$ cat src/rtl/imem_loader.sv
// Instruction-memory loader: accepts 32-bit words from a valid/ready source and
// writes them little-endian, one byte per cycle, into a byte-wide memory port.
module imem_loader #(
  parameter int ADDR_W = 16,
  parameter int CNT_W  = 16
) (
  input  logic              clk,
  input  logic              rst_n,
  input  logic              start,
  input  logic [ADDR_W-1:0] base_addr,
  input  logic [CNT_W-1:0]  word_count,
  input  logic              in_valid,
  input  logic [31:0]       in_data,
  output logic              in_ready,
  output logic              mem_we,
  output logic [ADDR_W-1:0] mem_addr,
  output logic [7:0]        mem_wdata,
  output logic              busy,
  output logic              done,
  output logic              err
);

  localparam int SUM_W = ADDR_W + CNT_W + 2;

  typedef enum logic [1:0] {IDLE, WAIT_WORD, WRITE, DONE} state_t;

  state_t            state, state_next;
  logic [ADDR_W-1:0] ptr;
  logic [CNT_W-1:0]  count;
  logic [31:0]       word;
  logic [1:0]        byte_idx;
  logic [1:0]        next_idx;
  logic [SUM_W-1:0]  end_addr;
  logic [SUM_W-1:0]  limit;
  logic              start_ok;

  // Range check is done wide enough that base + 4*count can never wrap.
  assign end_addr = SUM_W'(base_addr) + (SUM_W'(word_count) << 2);
  assign limit    = SUM_W'(1) << ADDR_W;
  assign start_ok = (base_addr[1:0] == 2'b00) && (end_addr <= limit);
  assign next_idx = byte_idx + 2'd1;

  always_ff @(posedge clk or negedge rst_n) begin
    if (!rst_n) state <= IDLE;
    else        state <= state_next;
  end

  always_comb begin
    state_next = state;
    in_ready   = 1'b0;
    mem_we     = 1'b0;
    busy       = 1'b1;
    done       = 1'b0;
    case (state)
      IDLE: begin
        busy = 1'b0;
        if (start && start_ok)
          state_next = (word_count == '0) ? DONE : WAIT_WORD;
      end
      WAIT_WORD: begin
        in_ready = 1'b1;
        if (in_valid) state_next = WRITE;
      end
      WRITE: begin
        mem_we = 1'b1;
        if (byte_idx == 2'd3)
          state_next = (count == CNT_W'(1)) ? DONE : WAIT_WORD;
      end
      DONE: begin
        done       = 1'b1;
        state_next = IDLE;
      end
      default: state_next = IDLE;
    endcase
  end

  // Write address/data are registered so they hold their last value between bursts.
  always_ff @(posedge clk or negedge rst_n) begin
    if (!rst_n) begin
      ptr       <= '0;
      count     <= '0;
      word      <= '0;
      byte_idx  <= '0;
      mem_addr  <= '0;
      mem_wdata <= '0;
      err       <= 1'b0;
    end else begin
      err <= (state == IDLE) && start && !start_ok;
      case (state)
        IDLE: begin
          if (start && start_ok) begin
            ptr   <= base_addr;
            count <= word_count;
          end
        end
        WAIT_WORD: begin
          if (in_valid) begin
            word      <= in_data;
            byte_idx  <= 2'd0;
            mem_addr  <= ptr;
            mem_wdata <= in_data[7:0];
          end
        end
        WRITE: begin
          if (byte_idx == 2'd3) begin
            ptr   <= ptr + ADDR_W'(4);
            count <= count - CNT_W'(1);
          end else begin
            byte_idx  <= next_idx;
            mem_addr  <= ptr + ADDR_W'(next_idx);
            mem_wdata <= word[{next_idx, 3'b000} +: 8];
          end
        end
        default: ;
      endcase
    end
  end

endmodule

$ cat config.mk
export PLATFORM = ihp-sg13g2
export DESIGN_NAME = imem_loader
export DESIGN_NICKNAME = d
export VERILOG_FILES = /design/src/rtl/imem_loader.sv
export SDC_FILE = /design/constraint.sdc
export NUM_CORES = 1
export LEC_CHECK = 0
export ABC_AREA = 1
export BUFFER_PORTS_ARGS = -buffer_cell sg13g2_buf_4
export CAP_MARGIN = 10
export CORE_AREA = 20 20 122 226
export DETAILED_ROUTE_END_ITERATION = 6
export DIE_AREA = 0 0 142 246
export PLACE_DENSITY = 0.83
export SYNTH_ARGS = -nofsm -noshare
export SYNTH_HDL_FRONTEND = slang
export SYNTH_SLANG_ARGS = --single-unit
export TNS_END_PERCENT = 1
$ cat constraint.sdc
create_clock -name clk -period 2.7 [get_ports clk]
set_clock_uncertainty 0.15 [all_clocks]
set_input_delay 0.135 -clock clk [delete_from_list [all_inputs] [get_ports clk]]
set_output_delay 0.135 -clock clk [all_outputs]
set_load 0.01 [all_outputs]
$ cat ihp-sg13g2_excerpts/config.mk
# From ihp-sg13g2/config.mk (excerpt)
# The design's config.mk overrides what is set with ?=.
export DONT_USE_CELLS += \
sg13g2_lgcp_1 \
sg13g2_sighold \
sg13g2_slgcp_1 \
sg13g2_dfrbp_2
export IO_PLACER_V ?= Metal2
export IO_PLACER_H ?= Metal3
export MIN_ROUTING_LAYER    ?= Metal2
export MAX_ROUTING_LAYER    ?= Metal5
$ cat ihp-sg13g2_excerpts/tech.lef
# From ihp-sg13g2/lef/sg13g2_tech.lef (excerpt)
LAYER Metal2
  TYPE ROUTING ;
  DIRECTION VERTICAL ;
  PITCH 0.48 ;
  WIDTH 0.20 ;
END Metal2
LAYER Metal3
  TYPE ROUTING ;
  DIRECTION HORIZONTAL ;
  PITCH 0.42 ;
  WIDTH 0.20 ;
END Metal3
LAYER Metal4
  TYPE ROUTING ;
  DIRECTION VERTICAL ;
  PITCH 0.48 ;
  WIDTH 0.20 ;
END Metal4
LAYER Metal5
  TYPE ROUTING ;
  DIRECTION HORIZONTAL ;
  PITCH 0.42 ;
  WIDTH 0.20 ;
END Metal5
# From ihp-sg13g2/lef/sg13g2_stdcell.lef (excerpt)
SITE CoreSite
  CLASS CORE ;
  SIZE 0.48 BY 3.78 ;
END CoreSite
$ cat ihp-sg13g2_excerpts/setRC.tcl
# From ihp-sg13g2/setRC.tcl (excerpt)
# Resistance in kohm and capacitance in pF, per um of wire. Final timing uses extracted values instead.
set_layer_rc -layer Metal2 -resistance 2.53519E-03 -capacitance 1.69121E-04
set_layer_rc -layer Metal3 -resistance 1.54329E-03 -capacitance 1.82832E-04
set_layer_rc -layer Metal4 -resistance 6.31424E-04 -capacitance 1.66454E-04
set_layer_rc -layer Metal5 -resistance 6.84051E-04 -capacitance 8.57431E-05
set_wire_rc -signal -resistance 2.07259E-03 -capacitance 1.73072E-04
set_wire_rc -clock -resistance 2.48603E-03 -capacitance 1.44812E-04
$ cat ihp-sg13g2_excerpts/cells.lib
/* Excerpt of the cell library that the flow read, with its values unchanged. Cells: for some kinds
   of gate, the type with the most instances after synthesis (run 1). It also covers part of the
   worst setup path after layout (run 1). Some of that path's arcs have their delay table, with only
   the index points near the path's slews and loads. The other tables are samples, cut to their
   first index points. Other cells, attributes and tables are omitted. */
/* ihp-sg13g2/lib/sg13g2_stdcell_typ_1p20V_25C.lib */
library (sg13g2_stdcell_typ_1p20V_25C) {
  delay_model : table_lookup;
  capacitive_load_unit (1,pf);
  leakage_power_unit : "1pW";
  time_unit : "1ns";
  voltage_unit : "1V";
  nom_temperature : 25;
  nom_voltage : 1.2;
  operating_conditions (sg13g2_stdcell_typ_1p20V_25C) {
    process : 1;
    temperature : 25;
    voltage : 1.2;
  }
  lu_table_template (TIMING_DELAY_7x7ds1) {
    variable_1 : input_net_transition;
    variable_2 : total_output_net_capacitance;
  }
  power_lut_template (passive_POWER_7x1ds1) {
    variable_1 : input_transition_time;
  }
  cell (sg13g2_buf_1) {
    area : 7.2576;
    pin (X) {
      direction : "output";
      function : "A";
      timing () {
        related_pin : "A";
        timing_sense : positive_unate;
        timing_type : combinational;
        cell_rise (TIMING_DELAY_7x7ds1) {
          index_1 ("0.0186, 0.0966");
          index_2 ("0.001, 0.0234, 0.039, 0.0648");
          values ( \
            "0.0497009, 0.115315, 0.158891, 0.230819", \
            "0.0829743, 0.149228, 0.192875, 0.26469" \
          );
        }
      }
    }
    pin (A) {
      direction : "input";
      capacitance : 0.00226339;
      rise_capacitance : 0.00229273;
      fall_capacitance : 0.00223405;
    }
  }
  cell (sg13g2_buf_4) {
    area : 14.5152;
    pin (X) {
      direction : "output";
      function : "A";
      timing () {
        related_pin : "A";
        timing_sense : positive_unate;
        timing_type : combinational;
        cell_rise (TIMING_DELAY_7x7ds1) {
          index_1 ("0.0186, 0.0966");
          index_2 ("0.001, 0.0936");
          values ( \
            "0.0708627, 0.146472", \
            "0.112562, 0.189354" \
          );
        }
      }
    }
    pin (A) {
      direction : "input";
      capacitance : 0.00370215;
      rise_capacitance : 0.0038592;
      fall_capacitance : 0.00354511;
    }
  }
  cell (sg13g2_dfrbpq_1) {
    area : 48.9888;
    cell_leakage_power : 510.516;
    pin (Q) {
      direction : "output";
      function : "IQ";
    }
    pin (CLK) {
      direction : "input";
      capacitance : 0.00276968;
      rise_capacitance : 0.00296935;
      fall_capacitance : 0.00253673;
      internal_power () {
        rise_power (passive_POWER_7x1ds1) {
          index_1 ("0.0186, 0.0966");
          values ( \
            "0.0110468, 0.0106605" \
          );
        }
      }
    }
    pin (D) {
      direction : "input";
      capacitance : 0.00141962;
      rise_capacitance : 0.00140953;
      fall_capacitance : 0.00142972;
    }
    pin (RESET_B) {
      direction : "input";
      capacitance : 0.00508666;
      rise_capacitance : 0.00509659;
      fall_capacitance : 0.00507838;
    }
    ff (IQ,IQN) {
      clear : "RESET_B'";
      clocked_on : "CLK";
      next_state : "D";
    }
  }
  cell (sg13g2_inv_1) {
    area : 5.4432;
    cell_leakage_power : 63.0032;
    pin (Y) {
      direction : "output";
      function : "!(A)";
      timing () {
        related_pin : "A";
        timing_sense : negative_unate;
        timing_type : combinational;
        cell_fall (TIMING_DELAY_7x7ds1) {
          index_1 ("0.0186, 0.0966");
          index_2 ("0.001, 0.0234");
          values ( \
            "0.0198838, 0.0721482", \
            "0.0396842, 0.11785" \
          );
        }
      }
    }
    pin (A) {
      direction : "input";
      capacitance : 0.00286745;
      rise_capacitance : 0.0029192;
      fall_capacitance : 0.00281571;
    }
  }
  cell (sg13g2_nand2_1) {
    area : 7.2576;
    cell_leakage_power : 81.2456;
    pin (Y) {
      direction : "output";
      function : "!(A*B)";
      timing () {
        related_pin : "B";
        timing_sense : negative_unate;
        timing_type : combinational;
        cell_rise (TIMING_DELAY_7x7ds1) {
          index_1 ("0.0186, 0.0966, 0.174");
          index_2 ("0.001, 0.0234, 0.039");
          values ( \
            "0.0264791, 0.090237, 0.133536", \
            "0.0522366, 0.133473, 0.178013", \
            "0.0659379, 0.1681, 0.217453" \
          );
        }
      }
    }
    pin (A) {
      direction : "input";
      capacitance : 0.00288593;
      rise_capacitance : 0.00292764;
      fall_capacitance : 0.00284422;
    }
    pin (B) {
      direction : "input";
      capacitance : 0.00297812;
      rise_capacitance : 0.00309603;
      fall_capacitance : 0.0028602;
    }
  }
  cell (sg13g2_nand3_1) {
    area : 9.072;
    pin (Y) {
      direction : "output";
      function : "!(A*B*C)";
      timing () {
        related_pin : "A";
        timing_sense : negative_unate;
        timing_type : combinational;
        cell_rise (TIMING_DELAY_7x7ds1) {
          index_1 ("0.0186, 0.0966");
          index_2 ("0.001, 0.0234");
          values ( \
            "0.0256186, 0.0893872", \
            "0.0492942, 0.132368" \
          );
        }
        cell_fall (TIMING_DELAY_7x7ds1) {
          index_1 ("0.0186, 0.0966, 0.174");
          index_2 ("0.001, 0.0234");
          values ( \
            "0.0439296, 0.180243", \
            "0.0694206, 0.217081", \
            "0.0856332, 0.252329" \
          );
        }
      }
    }
    pin (A) {
      direction : "input";
      capacitance : 0.00287977;
      rise_capacitance : 0.00291574;
      fall_capacitance : 0.0028438;
    }
    pin (B) {
      direction : "input";
      capacitance : 0.00300949;
      rise_capacitance : 0.00311491;
      fall_capacitance : 0.00290407;
    }
    pin (C) {
      direction : "input";
      capacitance : 0.00297917;
      rise_capacitance : 0.00310025;
      fall_capacitance : 0.00285809;
    }
  }
  cell (sg13g2_nor2_2) {
    area : 10.8864;
    pin (Y) {
      direction : "output";
      function : "!(A+B)";
      timing () {
        related_pin : "B";
        timing_sense : negative_unate;
        timing_type : combinational;
        cell_rise (TIMING_DELAY_7x7ds1) {
          index_1 ("0.0186, 0.0966");
          index_2 ("0.001, 0.0234");
          values ( \
            "0.0310609, 0.0993172", \
            "0.0515849, 0.133242" \
          );
        }
      }
    }
    pin (A) {
      direction : "input";
      capacitance : 0.00580332;
      rise_capacitance : 0.0057576;
      fall_capacitance : 0.00584904;
    }
    pin (B) {
      direction : "input";
      capacitance : 0.00560432;
      rise_capacitance : 0.00575112;
      fall_capacitance : 0.00545751;
    }
  }
}
# Word-level counts from Yosys, hierarchy flattened
# Cells that the tools add are included.
[totals]
reg_bits = 93
input_bits = 68
out_inout_bits = 29
word_cells = 63
[classes]
n_addsub = 5
magnitude_cmp = 1
n_eq_ne = 9
shifts = 1
mux = 25
n_reduce_logical = 14
[op_table]
columns = ["cell", "count"]
rows = [
  ["16-bit 2-to-1 mux", 6],
  ["16-bit case mux with 2 select lines", 3],
  ["32-bit by 6-bit indexed part select with 8-bit output", 1],
  ["16-bit by 18-bit adder with 19-bit output", 1],
  ["19-bit by 17-bit <= comparator with 1-bit output, second input constant", 1],
  ["16-bit by 2-bit adder with 16-bit output", 1],
  ["16-bit by 3-bit adder with 16-bit output, second input constant", 1],
  ["16-bit by 1-bit == test with 1-bit output, second input constant", 1],
  ["16-bit logical NOT", 1],
  ["8-bit 2-to-1 mux", 2],
  ["8-bit case mux with 2 select lines", 1],
  ["16-bit by 1-bit subtractor with 16-bit output, second input constant", 1],
  ["2-bit 2-to-1 mux", 7],
  ["3-bit AND reduction", 3],
  ["2-bit != test, second input constant", 4],
  ["2-bit case mux with 4 select lines", 1],
  ["2-bit == test, second input constant", 3],
  ["1-bit logical AND", 4],
  ["2-bit logical NOT", 2],
  ["1-bit 2-to-1 mux", 4],
  ["2-bit case mux with 2 select lines", 1],
  ["2-bit nonzero test", 2],
  ["2-bit by 1-bit adder with 2-bit output, second input constant", 1],
  ["2-bit by 1-bit == test with 1-bit output, second input constant", 1],
  ["other kinds (2)", 2],
]

# Logic depth before layout (Yosys ltp)
# Gate-level depths: netlist (run 1).
[depth]
ltp_word = 6
mapped_depth = 26
mapped_depth_nobuf = 24

# Least setup slack after synthesis (run 1)
# OpenSTA, ideal clock, no wires.
[synth_timing]
path_kind = "register to register"
startpoint = "register ptr[2]"
endpoint = "register ptr[15]"
arrival_ns = 1.747
required_time_ns = 2.430
path_slack_ns = 0.683
path_stages_with_launch = 25
path_buffers = 0
cell_sequence = "dfrbpq_1 -> nand2_1 -> nor2_1 -> inv_1 -> nor2_1 -> inv_1 -> nor2b_1 -> inv_1 -> nor2_2 -> inv_1 -> nor2_2 -> inv_1 -> nor2_2 -> inv_1 -> nor2_1 -> inv_1 -> nor2_2 -> inv_1 -> nor3_1 -> nand2_1 -> xnor2_1 -> nand2_1 -> o21ai_1 -> nand4_1 -> nand2_1"
[synth_via]
elab_chain_len = 3
[synth_lines]
columns = ["item", "line_no", "text"]
rows = [
  ["start, declared", "28", "logic [ADDR_W-1:0] ptr;"],
  ["start signal, assigned", "92", "ptr <= base_addr;"],
  ["start signal, assigned", "106", "ptr <= ptr + ADDR_W'(4);"],
  ["16-bit by 3-bit adder with 16-bit output", "106", ""],
  ["16-bit 2-to-1 mux", "105", "if (byte_idx == 2'd3) begin"],
  ["16-bit case mux with 2 select lines", "89", "case (state)"],
]
# No other way between the ends. The select of a mux whose other input is x is not followed.
# A chain may end at the register's enable or synchronous reset.

# Final worst setup path (run 1)
[layout_timing]
startpoint = "input port word_count[3]"
endpoint = "register ptr[9]"
[layout_via]
elab_chain_len = 6
[layout_lines]
columns = ["item", "line_no", "text"]
rows = [
  ["start, declared", "11", "input logic [CNT_W-1:0] word_count,"],
  ["16-bit by 18-bit adder with 19-bit output", "38", "assign end_addr = SUM_W'(base_addr) + (SUM_W'(word_count) << 2);"],
  ["19-bit by 17-bit <= comparator with 1-bit output", "40", "assign start_ok = (base_addr[1:0] == 2'b00) && (end_addr <= limit);"],
  ["1-bit logical AND", "40", ""],
  ["1-bit logical AND", "91", "if (start && start_ok) begin"],
  ["2-bit != test (no line)", "n/a", ""],
  ["3-bit AND reduction (no line)", "n/a", ""],
]
# No other way between the ends.

# Use of the excerpt's cells after synthesis (run 1)
[synth_cell_usage]
columns = ["lib_cell", "count", "total_area_um2"]
rows = [
  ["nand2_1", 147, 1066.9],
  ["dfrbpq_1", 93, 4556.0],
  ["inv_1", 89, 484.4],
  ["buf_1", 23, 166.9],
  ["nand3_1", 15, 136.1],
  ["nor2_2", 6, 65.3],
  ["buf_4", 1, 14.5],
  ["types not in the excerpt (20)", 339, 3644.0],
  ["total", 713, 10134.1],
]

# Slew, load and delay along the final worst setup path (run 1)
# Loads are pin plus wire capacitance. Wire resistance can move a delay away from a plain table lookup.
[layout_launch]
path_kind = "input to register"
port_arrival_ns = 0.1350
[layout_path_arcs]
columns = ["lib_cell", "arc", "edge_in_out", "input_wire_delay_ns", "input_slew_ns", "load_pF", "cell_delay_ns", "t_out_ns"]
rows = [
  ["dlygate4sd3_1", "A->X", "rise->rise", 0.0000, 0.0001, 0.0054, 0.3505, 0.4856],
  ["buf_4", "A->X", "rise->rise", 0.0000, 0.0427, 0.0196, 0.0990, 0.5846],
  ["inv_1", "A->Y", "rise->fall", 0.0002, 0.0366, 0.0080, 0.0425, 0.6273],
  ["nand2_2", "A->Y", "fall->rise", 0.0001, 0.0330, 0.0075, 0.0338, 0.6612],
  ["nand2_1", "A->Y", "rise->fall", 0.0000, 0.0291, 0.0143, 0.0902, 0.7515],
  ["nor2_2", "B->Y", "fall->rise", 0.0002, 0.0914, 0.0095, 0.0808, 0.8326],
  ["nand2_2", "B->Y", "rise->fall", 0.0001, 0.0662, 0.0085, 0.0657, 0.8984],
  ["nand3_1", "A->Y", "fall->rise", 0.0001, 0.0616, 0.0056, 0.0540, 0.9525],
  ["nand3_1", "A->Y", "rise->fall", 0.0000, 0.0525, 0.0079, 0.0984, 1.0509],
  ["nand2_1", "A->Y", "fall->rise", 0.0000, 0.0934, 0.0085, 0.0714, 1.1223],
  ["nand3_1", "A->Y", "rise->fall", 0.0001, 0.0562, 0.0085, 0.1037, 1.2261],
  ["nand2_1", "A->Y", "fall->rise", 0.0001, 0.0950, 0.0078, 0.0692, 1.2954],
  ["[2 not listed]", "n/a", "n/a", "n/a", "n/a", "n/a", "n/a", "n/a"],
  ["nand3_1", "A->Y", "rise->fall", 0.0000, 0.0565, 0.0087, 0.1052, 1.5945],
  ["nand2_1", "A->Y", "fall->rise", 0.0000, 0.0967, 0.0078, 0.0696, 1.6641],
  ["nand3_1", "A->Y", "rise->fall", 0.0001, 0.0540, 0.0043, 0.0762, 1.7404],
  ["nand2_1", "B->Y", "fall->rise", 0.0000, 0.0729, 0.0058, 0.0608, 1.8013],
  ["nand2_1", "A->Y", "rise->fall", 0.0000, 0.0460, 0.0065, 0.0627, 1.8641],
  ["nand2_2", "A->Y", "fall->rise", 0.0000, 0.0514, 0.0074, 0.0390, 1.9031],
  ["nand3_1", "A->Y", "rise->fall", 0.0000, 0.0332, 0.0125, 0.1195, 2.0226],
  ["nand2_2", "A->Y", "fall->rise", 0.0002, 0.1252, 0.0248, 0.0936, 2.1164],
  ["buf_1", "A->X", "rise->rise", 0.0006, 0.0773, 0.0033, 0.0816, 2.1986],
  ["buf_1", "A->X", "rise->rise", 0.0000, 0.0258, 0.0384, 0.1597, 2.3583],
  ["nand4_1", "A->Y", "rise->fall", 0.0006, 0.1617, 0.0066, 0.1488, 2.5077],
  ["nand2_1", "B->Y", "fall->rise", 0.0001, 0.1245, 0.0040, 0.0689, 2.5767],
]
[layout_path_end]
arrival_ns = 2.5767
required_time_ns = 2.7208
path_slack_ns = 0.1441

==> results of run 1 <==
[critical path, cell delays in order]
cell	delay (ns)
dlygate4sd3_1	0.35
buf_4	0.10
inv_1	0.04
nand2_2	0.03
nand2_1	0.09
nor2_2	0.08
nand2_2	0.07
nand3_1	0.05
nand3_1	0.10
nand2_1	0.07
nand3_1	0.10
nand2_1	0.07
nand3_1	0.12
nand2_1	0.07
nand3_1	0.11
nand2_1	0.07
nand3_1	0.08
nand2_1	0.06
nand2_1	0.06
nand2_2	0.04
nand3_1	0.12
nand2_2	0.09
buf_1	0.08
buf_1	0.16
nand4_1	0.15
nand2_1	0.07
[area by class of cell]
class,count,area share (%)
inverters,89,3.58
multi-input cells,501,35.6
clock buffers,17,5.53
clock inverters,3,0.121
repair buffers,229,21.5
flip-flops and latches,93,33.6
[report_power, final]
| group | total, mW | internal [mW] | switching [mW] |
|---|---|---|---|
| clock network | 1.30 | 0.889 | 0.406 |
| registers | 3.16 | 2.82 | 0.349 |
| logic | 2.22 | 1.02 | 1.19 |
| total | 6.68 | 4.73 | 1.95 |
[worst max-delay path by stage]
stage	slack [ns]	startpoint	cells after the start	endpoint
finish	0.14	word_count[3]	26	ptr[9]
global route	-0.02	word_count[1]	24	ptr[9]
CTS	0.10	base_addr[2]	26	count[3]
detailed placement	0.16	base_addr[2]	25	count[2]
global placement	0.28	base_addr[5]	27	count[4]
floorplan	0.68	ptr[2]	24	ptr[15]
[logic make-up (layout without fill, tap and decap cells)]
logic type	Yosys count	in the layout	synth area share (%)
simple gates	321	321	26.5
buf+inv	119	338	7.54
xor+xnor	25	25	3.58
compound gates	124	124	11.9
mux	31	31	5.55
flops	93	93	45.0
[layer usage]
metal / up-vias / GRT usage [%]
Metal5: - / 0
Metal2: 2501 / 26.1
Metal3: 190 / 12.3
Metal1: 2874 / -
Metal4: 5 / 0.688
[metrics by stage]
stage / instances / area (um2)
global placement: 843 / 11700
global route: 932 / 13500
CTS: 922 / 13400
floorplan: 713 / 10100
detailed placement: 843 / 11700
finish: 932 / 13500
[synth_stat cells (all sizes together), types with 8 or more instances]
| master | n | area share, % |
|---|---|---|
| nand2 | 171 | 13 |
| dfrbpq | 93 | 45 |
| inv | 89 | 4.8 |
| nor2 | 62 | 4.7 |
| a21oi | 51 | 4.6 |
| o21ai | 37 | 3.3 |
| nand4 | 34 | 3.7 |
| mux2 | 31 | 5.6 |
| buf | 30 | 2.8 |
| a22oi | 29 | 3.1 |
| xnor2 | 17 | 2.4 |
| nand2b | 15 | 1.3 |
| nand3 | 15 | 1.3 |
| nor3 | 10 | 0.97 |
| xor2 | 8 | 1.1 |
[flip-flops by register name, summed over array words and instances (netlist names)]
register	cells
byte_idx	2
err	1
count	16
word	32
ptr	16
mem_addr	16
state	2
mem_wdata	8
[what timing repair did]
item	4_1_cts	5_1_grt
setup buffers	0	10
hold buffers	59	0
resized for setup	0	10
hold endpoints to repair	71	0
setup endpoints to repair	0	31
==> reports/metrics.yaml, run 1 <==
status: "finished with violations"
violations: "fanout limit"
grt_pass1_vias: 5285
period_share_pct: 94.7
r2r_start: "ptr[2]"
die_w_um: 142
ys_seq_area_share_pct: 45.0
n_tap_cell: 0
fmax_ghz: 0.391
hpwl_um: 17200
startpoint_type: "input port"
route.detailed.drc: 0
r2r_end: "ptr[15]"
hold_depth: 5
wl_metal3_um: 9190
clock_latency_ns: 0.29
synth_nets: 781
drv_fanout: 1
period_minus_slack_ns: 2.56
grt_usage_pct: 9.40
preCtsSetupSlack_ns: 0.159
rsz0062_at_grt: "true"
clk_pin_slew_ns: 0.03
wl_metal2_um: 13500
tightest_slew_ns: 0.314
viasPerCell: 5.98
synth_cell_type_count: 27
syn_to_final_growth_pct: 33.7
antenna_cells: 0
row_count: 53
start_util_pct: 49.7
nets: 999
netlist_instances: 713
finalSetupViolCount: 0
core_area_mm2: 0.0204
utilization_pct: 66.5
r2r_setup_slack_ns: 0.37
worst_ir_drop_vdd_mv: 5.18
crit_fanout: 8
drtIter0Drc: 321
cts_root_buf: "buf_8"
p_total_mw: 6.68
drv_cap: 0
wl_per_cell_um: 25.8
dr.pass1.iters: 5
routed.top_layer: "Metal5"
ff_latch_area_mm2: 0.00456
power_density_mw_per_mm2: 493
netlist_area_mm2: 0.0101
fin_hold_ws_ns: 0.0151
grt_max_degree: 17
die_y_um: 246
ys_warn_count: 1
cts_sinks: 93
synth_flop_cell: "dfrbpq_1"
hp-class: "in2reg"
vias: 5570
nFillCells: 929
critPathKind: "in2reg"
numCtsBuffers: 17
io_buffers: 96
final_common_cell: "nand2_1"
p_leak_nw: 551
multiInputGateArea_mm2: 0.00482
cp.arrival_ns: 2.58
ioPinCount: 97
hold_start: "word_count[14]"
setup_slack_ns: 0.144
fin_setup_tns_ns: 0
place_congestion: 0.520
crit_required_ns: 2.72
die_area_mm2: 0.0349
antenna_found_initial: 0
finalHoldViolCount: 0
grt_pass1_wl_um: 36400
drt_wl_total_um: 24000
max_slew_margin_pct: 87.5
cp-end-kind: "register"
cts_tree: "done"
grt-ovfl-total: 0
report.final.slew_viol_count: 0
reg2regPathDepth: 24
dr_wl_metal4_um: 1360
cts_buffer_depth: 2
ant_nets: 0
htreeDepth: 4
mostFrequentLayoutCells: "nand2_1 (147), buf_4 (98), dfrbpq_1 (93), inv_1 (92), buf_1 (66)"
drive_above_1_share_pct: 16.5
avgSynthCellArea_um2: 14.2
hold_end: "count[14]"
ys_seq_elements: 93
No activity file was read; power rests on OpenSTA's default activity.
==> run 2: changes to the inputs <==
Settings changed: CORE_AREA 20 20 122 226 to 20 20 115 211, CTS_CLUSTER_SIZE set to 5, DIE_AREA 0 0 142 246 to 0 0 135 231, PLACE_DENSITY 0.83 to 0.93, REMOVE_ABC_BUFFERS set to 1.
==> run 2 against run 1 <==
The flow still finishes with violations (fanout limit); worst setup slack better by 0.060 ns; via count up 2.6%; global-route usage up 1.1 points; total power down 0.16%; cell area up 0.13%; flip-flop and latch count unchanged; critical path type unchanged.
==> reports/metrics.yaml, run 2 (synthesis results as in run 1) <==
hpwl_um: 17200  # about the same
crit_chain: "dlygate4sd3_1 > buf_4 > nor2_1 > o21ai_1 > buf_1 > inv_1 > nand2_1 > a221oi_1 > nand4_1 > nand3b_1 > nor2_1 > nand2_1 > nor2_1 > nand2_1 > nor2_1 > nand2_1 > nand2_2 > nand3_1 > nand2_2 > nand3_1 > buf_4 > buf_2 > nand2_1 > nand2_1"
crit_required_ns: 2.72  # about the same
dr_wl_metal4_um: 1880  # +38%
use_metal3_pct: 13.2  # +0.88 points
ant_nets: 0  # unchanged
crit_fanout: 8  # unchanged
fin_hold_ws_ns: 0.0104  # -0.00470 ns
place_congestion: 0.529  # +1.8%
path_buf_inv: 6  # +1
die_w_um: 135  # -4.9%
syn_to_final_growth_pct: 33.9
drv_cap: 0  # unchanged
p_total_mw: 6.66  # -0.16%
viasPerCell: 6.15  # +2.8%
fmax_ghz: 0.401  # +2.4%
cts_tree: "done"
antenna_cells: 0  # unchanged
final_common_cell: "nand2_1"
p_leak_nw: 379  # -31%
cts_buffer_depth: 2  # unchanged
htreeDepth: 4  # unchanged
dr.pass1.iters: 4  # -1
antenna_found_initial: 0  # unchanged
finalHoldViolCount: 0  # unchanged
numCtsBuffers: 17  # unchanged
period_share_pct: 92.5  # -2.2 points
rsz0062_at_grt: "true"
utilization_pct: 77.5  # +11 points
violations: "fanout limit"
startpoint: "word_count[1]"
metal4_usage_pct: 1.05  # +0.36 points
hp-class: "in2reg"
die_area_mm2: 0.0312  # -11%
clk_pin_slew_ns: 0.03  # about the same
setup_slack_ns: 0.204  # +0.0598 ns
wl_metal3_um: 8800  # -4.2%
design_area_mm2: 0.0136  # +0.13%
worst_ir_drop_vdd_mv: 4.83  # -6.9%
max_slew_margin_pct: 87.1  # -0.42 points
path_delay_family: "simple AND/OR/NAND/NOR gates"
power_density_mw_per_mm2: 491  # -0.30%
io_buffers: 96  # unchanged
regMostFlops: "word"
period_minus_slack_ns: 2.50  # -0.0598 ns
nets: 997  # -0.20%
preCtsSetupSlack_ns: 0.156  # -0.00298 ns
drt_wl_total_um: 23800  # -0.87%
mostFrequentLayoutCells: "nand2_1 (146), buf_4 (99), dfrbpq_1 (93), inv_1 (92), buf_1 (64)"
report.final.slew_viol_count: 0  # unchanged
grt_busiest_layer: "Metal2"
grt_pass1_vias: 5295  # +0.19%
grt_max_degree: 17  # unchanged
grt_use_metal2_pct: 29.4  # +3.3 points
core_area_mm2: 0.0175  # -14%
dpl-instance-area_mm2: 0.0117  # -0.20%
cts_root_buf: "buf_8"
ioPinCount: 97  # unchanged
cp.arrival_ns: 2.52  # -0.06 ns
slowest_stage: "dlygate4sd3_1"
grt_pass1_wl_um: 36500  # +0.20%
row_count: 49  # -7.5%
status: "finished with violations"
start_util_pct: 57.9  # +8.2 points
cp-end-kind: "register"
wl_metal2_um: 13200  # -2.4%
hold_start: "base_addr[2]"
grt-ovfl-total: 0  # unchanged
drtIter0Drc: 365  # +14%
die_y_um: 231  # -6.1%
finalSetupViolCount: 0  # unchanged
drv_fanout: 1  # unchanged
route.detailed.drc: 0  # unchanged
wl_per_cell_um: 25.6  # -0.66%
critPathKind: "in2reg"
tightest_slew_ns: 0.325  # +0.0106 ns
grt_usage_pct: 10.5  # +1.1 points
vias: 5715  # +2.6%
startpoint_type: "input port"
n_tap_cell: 0  # unchanged
largest_reg_flops: 32  # unchanged
cpMostUsedCell: "nand2_1"
drive_above_1_share_pct: 16.3  # -0.18 points
cts_sinks: 93  # unchanged
r2r_start: "ptr[2]"
critPathMaxStageDelay_ns: 0.36  # about the same
clock_latency_ns: 0.30  # about the same
## run 2: what timing repair did
item,CTS,global route
setup buffers,0,8
setup endpoints to repair,0,31
gates resized for setup,0,8
endpoints found under the hold margin,76,0
hold buffers,62,0
## run 2: worst reg2reg max path, delay by kind of cell, from the launching register on
family,cells,stage delay [ns]
buf+inv,8,0.42
xor+xnor,1,0.12
simple gates,14,1.28
compound gates,1,0.05
flops,1,0.22
## run 2: metal layers
layer	share of wire, %	up-vias
Metal5	0.0042	-
Metal4	7.9	2
Metal3	37	273
Metal2	55	2566
Metal1	-	2874
## run 2: final timing paths
path	slack (ns)	end	cells after the start
max	0.20	count[5]	24
min	0.01	ptr[2]	5
max reg2reg	0.34	ptr[15]	24
min reg2reg	0.14	ptr[4]	2
max in group asynchronous	1.35	mem_wdata[6]	5
min in group asynchronous	0.27	mem_wdata[1]	2
## run 2: area by class of cell
type	count	area, um2
Clock buffer	17	749
Inverter	89	484
Clock inverter	3	16.3
Multi-Input combinational cell	501	4830
Fill cell	665	3950
Timing Repair Buffer	227	2930
Sequential cell	93	4560
## run 2: through the flow
stage | setup TNS, ns | cells
5_1_grt | -0.0328 | 930
6_report | 0 | 930
2_1_floorplan | -27.22 | 683
4_1_cts | 0 | 922
3_3_place_gp | 0 | 840
3_5_place_dp | 0 | 840
## run 2: report_power, final
group	total, mW	switching (mW)	internal (mW)
clock network	1.30	0.409	0.889
logic	2.20	1.20	1.00
registers	3.16	0.347	2.82
==> run 3: changes to the inputs <==
Settings changed: RECOVER_POWER set to 25.
==> run 3 against run 2 <==
The flow still finishes with violations (fanout limit); critical path type unchanged; worst setup slack worse by 0.0045 ns; combinational power shrank 4%; maximum frequency shrank 0.18%; sequential power hardly changed; clock power about the same; flip-flop and latch count unchanged; sequential share of layout area rose by 0.35 points; non-clock buffer count unchanged; via count about the same; worst hold slack better by 0.0016 ns; final cell count is the same.
==> reports/metrics.yaml, run 3 (synthesis results as in run 1) <==
startpoint_type: "input port"
io_buffers: 96  # unchanged
cp.arrival_ns: 2.52  # about the same
finalSetupViolCount: 0  # unchanged
critPathMaxStageDelay_ns: 0.36  # about the same
slowest_stage: "dlygate4sd3_1"
cpMostUsedCell: "nand2_1"
crit_chain: "dlygate4sd3_1 > buf_4 > nor2_1 > o21ai_1 > buf_1 > inv_1 > nand2_1 > a221oi_1 > nand4_1 > nand3b_1 > nor2_1 > nand2_1 > nor2_1 > nand2_1 > nor2_1 > nand2_1 > nand2_2 > nand3_1 > nand2_2 > nand3_1 > buf_4 > buf_2 > nand2_1 > nand2_1"
comb_power_share_pct: 32.3  # -0.8 points
mostFrequentLayoutCells: "nand2_1 (146), dfrbpq_1 (93), inv_1 (92), buf_1 (84), buf_4 (73)"
switching_share_pct: 29.6  # +0.25 points
n_tap_cell: 0  # unchanged
violations: "fanout limit"
power_switching_mw: 1.95  # -0.55%
path_delay_family: "simple AND/OR/NAND/NOR gates"
clock_latency_ns: 0.29  # about the same
nFillCells: 682  # +2.6%
drt_wl_total_um: 23800  # about the same
largest_reg_flops: 32  # unchanged
core_area_mm2: 0.0175  # unchanged
critPathKind: "in2reg"
antenna_found_initial: 0  # unchanged
startpoint: "word_count[1]"
p_leak_nw: 381  # +0.60%
drv_cap: 0  # unchanged
drtIter0Drc: 353  # -3.3%
row_count: 49  # unchanged
reg2regPathDepth: 24  # unchanged
cts_tree: "done"
clk_pin_slew_ns: 0.03  # about the same
cts_root_buf: "buf_8"
grt-ovfl-total: 0  # unchanged
p_clk_share_pct: 19.7  # +0.2 points
die_area_mm2: 0.0312  # unchanged
p_total_mw: 6.57  # -1.4%
regMostFlops: "word"
drv_fanout: 1  # unchanged
worst_ir_drop_vdd_mv: 4.76  # -1.4%
p_int_mw: 4.63  # -1.7%
max_slew_margin_pct: 87.1  # about the same
placedCellCount: 840  # unchanged
ff_latch_area_mm2: 0.00456  # unchanged
r2r_start: "ptr[2]"
vias: 5714  # -0.017%
crit_required_ns: 2.72  # about the same
rsz0062_at_grt: "true"
grt_usage_pct: 10.5  # unchanged
crit_cells: 24  # unchanged
antenna_cells: 0  # unchanged
fin_cells: 930  # unchanged
fin_setup_tns_ns: 0  # unchanged
dr.pass1.iters: 5  # +1
tightest_slew_ns: 0.324  # -0.000554 ns
route.detailed.drc: 0  # unchanged
grt_pass1_vias: 5295  # unchanged
start_util_pct: 57.9  # unchanged
r2r_end: "ptr[15]"
place_congestion: 0.529  # unchanged
nets: 997  # unchanged
die_w_um: 135  # unchanged
wl_metal3_um: 8730  # -0.83%
cp-end-kind: "register"
wl_per_cell_um: 25.6  # about the same
power_density_mw_per_mm2: 489  # -0.37%
period_share_pct: 92.6  # +0.17 points
syn_to_final_growth_pct: 32.5
die_y_um: 231  # unchanged
wl_metal2_um: 13100  # -0.45%
ant_nets: 0  # unchanged
multiInputGateArea_mm2: 0.00483  # unchanged
dr_wl_metal4_um: 1940  # +3.6%
grt_pass1_wl_um: 36500  # unchanged
status: "finished with violations"
numCtsBuffers: 17  # unchanged
finalHoldViolCount: 0  # unchanged
r2r_setup_slack_ns: 0.35  # about the same
report.final.slew_viol_count: 0  # unchanged
hp-class: "in2reg"
cts_buffer_depth: 2  # unchanged
pwr-share-seq_pct: 48.0  # +0.6 points
drive_above_1_share_pct: 13.4  # -2.9 points
hold_depth: 5  # unchanged
final_common_cell: "nand2_1"
cts_sinks: 93  # unchanged
fin_hold_ws_ns: 0.0120  # +0.00161 ns
ioPinCount: 97  # unchanged
path_buf_inv: 6  # unchanged
crit_fanout: 8  # unchanged
viasPerCell: 6.14  # about the same
period_minus_slack_ns: 2.50  # +0.00452 ns
htreeDepth: 4  # unchanged
cp-endpoint: "count[5]"
hpwl_um: 17200  # unchanged
grt_max_degree: 17  # unchanged
fmax_ghz: 0.400  # -0.18%
==> run 3: worst min-delay path by stage <==
| stage | start | slack (ns) | end |
|---|---|---|---|
| 2_1_floorplan | start | 0.07 | err |
| 3_3_place_gp | word[4] | 0.13 | word[4] |
| 3_5_place_dp | word[5] | 0.13 | word[5] |
| 4_1_cts | base_addr[11] | 0.0004 | ptr[11] |
| 5_1_grt | word_count[7] | 0.02 | count[7] |
| 6_report | base_addr[2] | 0.01 | ptr[2] |
==> run 3: power by group through the flow <==
stage	sequential [mW]	combinational, mW	clock, mW
2_1_floorplan	3.08	1.28	0
3_3_place_gp	3.13	1.97	0
5_1_grt	3.21	2.34	1.36
6_report	3.15	2.12	1.30
3_5_place_dp	3.16	2.03	0
4_1_cts	3.15	2.12	1.30
==> run 3: routing by layer <==
metal / track usage, % / up-vias / part of all wire, %
Metal5: 0 / - / 0.21
Metal4: 1.05 / 8 / 8.2
Metal3: 13.2 / 278 / 37
Metal2: 29.4 / 2552 / 55
Metal1: - / 2876 / -
==> run 3: area by class of cell <==
class                   count  area share [%]
clock buffers              17            5.58
clock inverters             3           0.122
inverters                  89            3.61
multi-input cells         501            36.0
flip-flops and latches     93            33.9
repair buffers            227            20.8
==> run 3: per-stage QoR <==
step	worst slack, ns	util, %	instance area (um2)
6_report	0.199	76.7	13400
5_1_grt	-0.0216	76.7	13400
4_1_cts	0.104	76.9	13500
3_5_place_dp	0.156	66.8	11700
3_3_place_gp	0.230	66.8	11700
2_1_floorplan	-0.695	-	9860
==> run 3: repair_timing <==
| item | CTS | global route |
|---|---|---|
| endpoints found under the setup margin | 0 | 31 |
| setup buffers | 0 | 8 |
| endpoints found under the hold margin | 76 | 0 |
| resized for setup | 0 | 8 |
| hold buffers | 62 | 0 |
==> run 3: worst min-delay path, stage by stage <==
cell     delay (ns)
buf_4          0.06
inv_1          0.05
o21ai_1        0.07
nand4_1        0.05
nand2_1        0.05
